File: src/rtl/morse_tx.sv
// Morse code transmitter: accepts 6-bit character codes over valid/ready and
// keys key_out with standard dot/dash unit timing from an internal pattern ROM.
module morse_tx #(
    parameter int UNIT_CYCLES = 12_000_000,
    parameter int CNT_W       = $clog2(7 * UNIT_CYCLES + 1)
) (
    input  logic       clk_100MHz,
    input  logic       reset_n,
    input  logic [5:0] char_data,
    input  logic       char_valid,
    output logic       char_ready,
    output logic       key_out,
    output logic       busy,
    output logic       char_err
);

    typedef enum logic [2:0] {
        IDLE,
        MARK,
        ELEM_GAP,
        CHAR_GAP,
        WORD_GAP
    } state_e;

    localparam logic [CNT_W-1:0] DOT_CNT  = CNT_W'(UNIT_CYCLES - 1);
    localparam logic [CNT_W-1:0] DASH_CNT = CNT_W'(3 * UNIT_CYCLES - 1);
    localparam logic [CNT_W-1:0] WORD_CNT = CNT_W'(4 * UNIT_CYCLES - 1);
    localparam logic [CNT_W-1:0] CNT_ONE  = CNT_W'(1);
    localparam logic [5:0]       WORD_CODE = 6'd36;

    // {len[2:0], pat[4:0]}; elements are sent from pat[len-1] down to pat[0], 1 = dash.
    function automatic logic [7:0] morse_rom(input logic [5:0] code);
        logic [7:0] entry;
        entry = 8'h00;
        case (code)
            6'd0:  entry = {3'd2, 5'b00001}; // A
            6'd1:  entry = {3'd4, 5'b01000}; // B
            6'd2:  entry = {3'd4, 5'b01010}; // C
            6'd3:  entry = {3'd3, 5'b00100}; // D
            6'd4:  entry = {3'd1, 5'b00000}; // E
            6'd5:  entry = {3'd4, 5'b00010}; // F
            6'd6:  entry = {3'd3, 5'b00110}; // G
            6'd7:  entry = {3'd4, 5'b00000}; // H
            6'd8:  entry = {3'd2, 5'b00000}; // I
            6'd9:  entry = {3'd4, 5'b00111}; // J
            6'd10: entry = {3'd3, 5'b00101}; // K
            6'd11: entry = {3'd4, 5'b00100}; // L
            6'd12: entry = {3'd2, 5'b00011}; // M
            6'd13: entry = {3'd2, 5'b00010}; // N
            6'd14: entry = {3'd3, 5'b00111}; // O
            6'd15: entry = {3'd4, 5'b00110}; // P
            6'd16: entry = {3'd4, 5'b01101}; // Q
            6'd17: entry = {3'd3, 5'b00010}; // R
            6'd18: entry = {3'd3, 5'b00000}; // S
            6'd19: entry = {3'd1, 5'b00001}; // T
            6'd20: entry = {3'd3, 5'b00001}; // U
            6'd21: entry = {3'd4, 5'b00001}; // V
            6'd22: entry = {3'd3, 5'b00011}; // W
            6'd23: entry = {3'd4, 5'b01001}; // X
            6'd24: entry = {3'd4, 5'b01011}; // Y
            6'd25: entry = {3'd4, 5'b01100}; // Z
            6'd26: entry = {3'd5, 5'b11111}; // 0
            6'd27: entry = {3'd5, 5'b01111}; // 1
            6'd28: entry = {3'd5, 5'b00111}; // 2
            6'd29: entry = {3'd5, 5'b00011}; // 3
            6'd30: entry = {3'd5, 5'b00001}; // 4
            6'd31: entry = {3'd5, 5'b00000}; // 5
            6'd32: entry = {3'd5, 5'b10000}; // 6
            6'd33: entry = {3'd5, 5'b11000}; // 7
            6'd34: entry = {3'd5, 5'b11100}; // 8
            6'd35: entry = {3'd5, 5'b11110}; // 9
            default: entry = 8'h00;
        endcase
        return entry;
    endfunction

    logic [1:0]       rst_sync_q;
    logic             rst_int_n;
    state_e           state_q, state_d;
    logic [CNT_W-1:0] cnt_q, cnt_d;
    logic [4:0]       pat_q, pat_d;
    logic [2:0]       idx_q, idx_d;
    logic             err_q, err_d;

    logic             accept;
    logic [7:0]       rom_entry;
    logic [2:0]       first_idx;

    // Reset asserts asynchronously but releases in step with the clock.
    always_ff @(posedge clk_100MHz or negedge reset_n) begin
        if (!reset_n) begin
            rst_sync_q <= 2'b00;
        end else begin
            rst_sync_q <= {rst_sync_q[0], 1'b1};
        end
    end
    assign rst_int_n = rst_sync_q[1];

    // NOTE: sequential state uses non-blocking assignments so every flop samples pre-edge values.
    always_ff @(posedge clk_100MHz or negedge rst_int_n) begin
        if (!rst_int_n) begin
            state_q <= IDLE;
            cnt_q   <= '0;
            pat_q   <= '0;
            idx_q   <= '0;
            err_q   <= 1'b0;
        end else begin
            state_q <= state_d;
            cnt_q   <= cnt_d;
            pat_q   <= pat_d;
            idx_q   <= idx_d;
            err_q   <= err_d;
        end
    end

    assign accept    = char_valid && char_ready;
    assign rom_entry = morse_rom(char_data);
    assign first_idx = rom_entry[7:5] - 3'd1;

    // NOTE: every signal gets a default up front so no path through the case infers a latch.
    always_comb begin
        state_d = state_q;
        cnt_d   = cnt_q;
        pat_d   = pat_q;
        idx_d   = idx_q;
        err_d   = 1'b0;

        case (state_q)
            MARK: begin
                if (cnt_q == '0) begin
                    if (idx_q == 3'd0) begin
                        state_d = CHAR_GAP;
                        cnt_d   = DASH_CNT;
                    end else begin
                        state_d = ELEM_GAP;
                        cnt_d   = DOT_CNT;
                        idx_d   = idx_q - 3'd1;
                    end
                end else begin
                    cnt_d = cnt_q - CNT_ONE;
                end
            end
            ELEM_GAP: begin
                if (cnt_q == '0) begin
                    state_d = MARK;
                    cnt_d   = pat_q[idx_q] ? DASH_CNT : DOT_CNT;
                end else begin
                    cnt_d = cnt_q - CNT_ONE;
                end
            end
            CHAR_GAP, WORD_GAP: begin
                if (cnt_q == '0) begin
                    state_d = IDLE;
                end else begin
                    cnt_d = cnt_q - CNT_ONE;
                end
            end
            default: ;
        endcase

        // A new character may start straight out of the last gap cycle.
        if (accept) begin
            if (char_data < WORD_CODE) begin
                state_d = MARK;
                pat_d   = rom_entry[4:0];
                idx_d   = first_idx;
                cnt_d   = rom_entry[first_idx] ? DASH_CNT : DOT_CNT;
            end else if (char_data == WORD_CODE) begin
                state_d = WORD_GAP;
                cnt_d   = WORD_CNT;
            end else begin
                state_d = IDLE;
                err_d   = 1'b1;
            end
        end
    end

    always_comb begin
        key_out    = (state_q == MARK);
        busy       = (state_q != IDLE);
        char_ready = (state_q == IDLE) ||
                     (((state_q == CHAR_GAP) || (state_q == WORD_GAP)) && (cnt_q == '0));
        char_err   = err_q;
    end

endmodule

File: config.mk
export PLATFORM = asap7
export DESIGN_NAME = morse_tx
export DESIGN_NICKNAME = d
export VERILOG_FILES = /design/src/rtl/morse_tx.sv
export SDC_FILE = /design/constraint.sdc
export NUM_CORES = 1
export LEC_CHECK = 0
export BUFFER_PORTS_ARGS = -buffer_cell BUFx2_ASAP7_75t_R
export CAP_MARGIN = 0
export CORE_MARGIN = 1
export CORE_UTILIZATION = 45
export CORNER = BC
export CTS_BUF_LIST = BUFx8_ASAP7_75t_R BUFx16f_ASAP7_75t_R
export CTS_CLUSTER_DIAMETER = 40
export DETAILED_ROUTE_END_ITERATION = 10
export PLACE_DENSITY = 0.66
export SLEW_MARGIN = 20
export SYNTH_ARGS = -nofsm -noshare
export SYNTH_HDL_FRONTEND = slang
export SYNTH_SLANG_ARGS = --single-unit
File: constraint.sdc
# times in ps, capacitances in fF
create_clock -name clk_100MHz -period 250 [get_ports clk_100MHz]
set_input_delay 75 -clock clk_100MHz [delete_from_list [all_inputs] [get_ports clk_100MHz]]
set_output_delay 75 -clock clk_100MHz [all_outputs]
set_load 2 [all_outputs]
==> impl_metrics.json <==
{
  "status": "finished with violations",
  "violations": "setup timing",
  "synth_common_cells": "DFFASRHQNx1 (41), AND3x1 (32), INVx1 (27)",
  "clkSlewWorstSetupHoldPaths_ps": 15,
  "area_growth_pct": 24.6,
  "yosys.area_share.adder_pct": 0.285,
  "tightestPinTransition_ps": 87.2,
  "route.vias.total": 3745,
  "fp-row-count": 37,
  "wl_m3_um": 498,
  "synth.distinct_cells": 39,
  "hold_viol": 0,
  "synth_simple_gate_area_share_pct": 32.3,
  "critPathArrivalTime_ps": 198,
  "synth_top_area_share_pct": 33.8,
  "whs_ps": 26.8,
  "power_leakage_nw": 35.1,
  "fin_crit_ps": 273,
  "cts_buffers": 5,
  "hp-class": "in -> async",
  "clockBufferDepth": 2,
  "yosys-top-cells-area": "DFFASRHQNx1 (34%), AND3x1 (6.1%), OR3x1 (4.8%)",
  "place_hpwl_um": 741,
  "ios": 13,
  "drt-total-wl_um": 981,
  "final.setup.worst_slack_ps": -22.9,
  "cts_sinks": 41,
  "grt_max_degree": 40,
  "die_x_um": 12.1,
  "final_cells": 530,
  "post-route-period-util_pct": 109,
  "dr.pass1.iters": 3,
  "synth_top_area_cell": "DFFASRHQNx1",
  "finalPower_mw": 0.846,
  "maxCapViolCount": 0,
  "critPathCaptureType": "output port",
  "cts_hold_buf": 0,
  "setup_viol": 7,
  "port_buffers": 12,
  "post-route-cell-area_um2": 57.3,
  "drt_iter0_drc": 103,
  "fin_tns_setup_ps": -43.7,
  "cts_tree": "done",
  "grt_pass1_wl_mm": 1.57,
  "max_freq_mhz": 3660,
  "startpoint_type": "flip-flop",
  "wl_m4_um": 84,
  "synth_area_per_cell_um2": 0.132,
  "final_core_util_pct": 57.1,
  "root_buffer": "BUFx8",
  "place_congestion": 0.559,
  "crit_required_ps": 175,
  "drive_above_1_share_pct": 38.8,
  "antenna_cells": 0,
  "clock_skew_ps": 3.24,
  "die_area_um2": 147,
  "wl_per_cell_um": 1.85,
  "die_h_um": 12.1,
  "worstSetupPathType": "reg -> out",
  "cp_max_fo": 3,
  "initial_core_util_pct": 45.8,
  "synth_comb_area_leader": "simple AND/OR/NAND/NOR gates",
  "yosys_most_used_dff": "DFFASRHQNx1",
  "dp_slack_ps": 5.15,
  "power.density_nw_per_um2": 14800,
  "synth_compound_area_share_pct": 23.9,
  "rsz0062_at_grt": "yes",
  "maxSlewHeadroom_pct": 72.8,
  "placed_area_um2": 54.2,
  "yosysMostFrequentCell": "DFFASRHQNx1",
  "mappedNetlistArea_um2": 46.0,
  "dp.cells": 511,
  "ys_seq_elements": 41,
  "grt_overflow": 0,
  "vias_per_cell": 7.07,
  "core_um2": 100,
  "yosys_warnings": 1,
  "ant_nets": 0,
  "postSynthCellCount": 349,
  "vdd_drop_max_uv": 4540,
  "ys_async_sr_fraction_pct": 100,
  "drc": 0,
  "finalNetCount": 464,
  "htree_num_levels": 2,
  "grt_pass1_vias": 3299,
  "synth-xor-area-share_pct": 3.14,
  "m2Wirelength_um": 387,
  "grt.total_usage_pct": 8.02,
  "slew_viol_final": 0,
  "ys_seq_area_share_pct": 33.8,
  "clk_latency_ps": 38
}
==> critical path, stage by stage, from the launching register on <==
cell and delay, ps:
DFFASRHQNx1 47, AND5x2 34, AND3x1 23, AND3x2 23, AO21x2 18, BUFx3 15
==> logic make-up after synthesis <==
logic type | count (synthesis)
adders and majority gates | 1
xor gates and xnor gates | 9
AOI/OAI and AO/OA | 95
buffers and inverters | 49
and+or+nand+nor | 153
other | 1
DFF | 41
==> area by class of cell <==
cell class                      instances  area [µm²]
Clock buffer                            5       0.875
Tap cell                               74        2.16
Tie cell                               42        1.84
Fill cell                             539        43.0
Inverter                               27        1.21
Multi-Input combinational cell        260        28.4
Timing Repair Buffer                   78        7.13
Clock inverter                          3       0.160
Sequential cell                        41        15.5
==> sequential cells by signal, indices dropped and copies added, names as in the netlist <==
register    count
char_err        1
pat_q           5
state_q         3
rst_sync_q      2
idx_q           3
cnt_q          27
==> cells in the final DEF (no fill, tap or decap), drive strengths merged, types with 6 or more instances in the layout <==
cell | Yosys | final
DFFASRHQN | 41 | 41
AND4 | 17 | 17
OAI21 | 10 | 10
XNOR2 | 8 | 8
BUF | 22 | 83
OA21 | 20 | 20
OR3 | 25 | 25
TIEHI | 1 | 42
AND3 | 32 | 32
NOR2 | 13 | 13
AOI21 | 14 | 15
INV | 27 | 30
OA211 | 12 | 12
OR2 | 8 | 8
AND5 | 6 | 6
NAND2 | 24 | 24
AND2 | 20 | 20
AO21 | 21 | 21
==> layer usage <==
layer | vias up | GRT usage, % | part of all wire (%)
M1 | 1425 | - | -
M2 | 2103 | 19.8 | 39
M3 | 210 | 16.3 | 51
M4 | 7 | 1.51 | 8.6
M5 | 0 | 1.31 | 1.0
M6 | 0 | 0 | 0
M7 | - | 0 | 0
==> timing repair <==
| action | 4_1_cts | 5_1_grt |
|---|---|---|
| endpoints found under the setup margin | 1 | 15 |
| cloned | 0 | 2 |
| gates resized for setup | 2 | 14 |
| pin swaps | 4 | 13 |
| setup buffers | 1 | 8 |
==> worst paths after layout <==
kind / from / end / slack [ps] / cells past startpoint
worst max-delay path: cnt_q[14] / char_ready / -23 / 5
worst min register to register: rst_sync_q[0] / rst_sync_q[1] / 32 / 1
worst min-delay path: reset_n / rst_sync_q[1] / 27 / 1
worst max register to register: cnt_q[14] / cnt_q[17] / -13 / 10
max in group asynchronous: rst_sync_q[1] / state_q[1] / 170 / 2
min in group clk_100MHz: rst_sync_q[0] / rst_sync_q[1] / 32 / 1
==> where the power goes <==
group / internal, mW / leakage, nW / switching, mW
clock: 0.0942 / 0.843 / 0.0869
combinational: 0.192 / 29.5 / 0.161
sequential: 0.270 / 4.72 / 0.0415
Note: power is estimated with default switching activity, not from simulation.
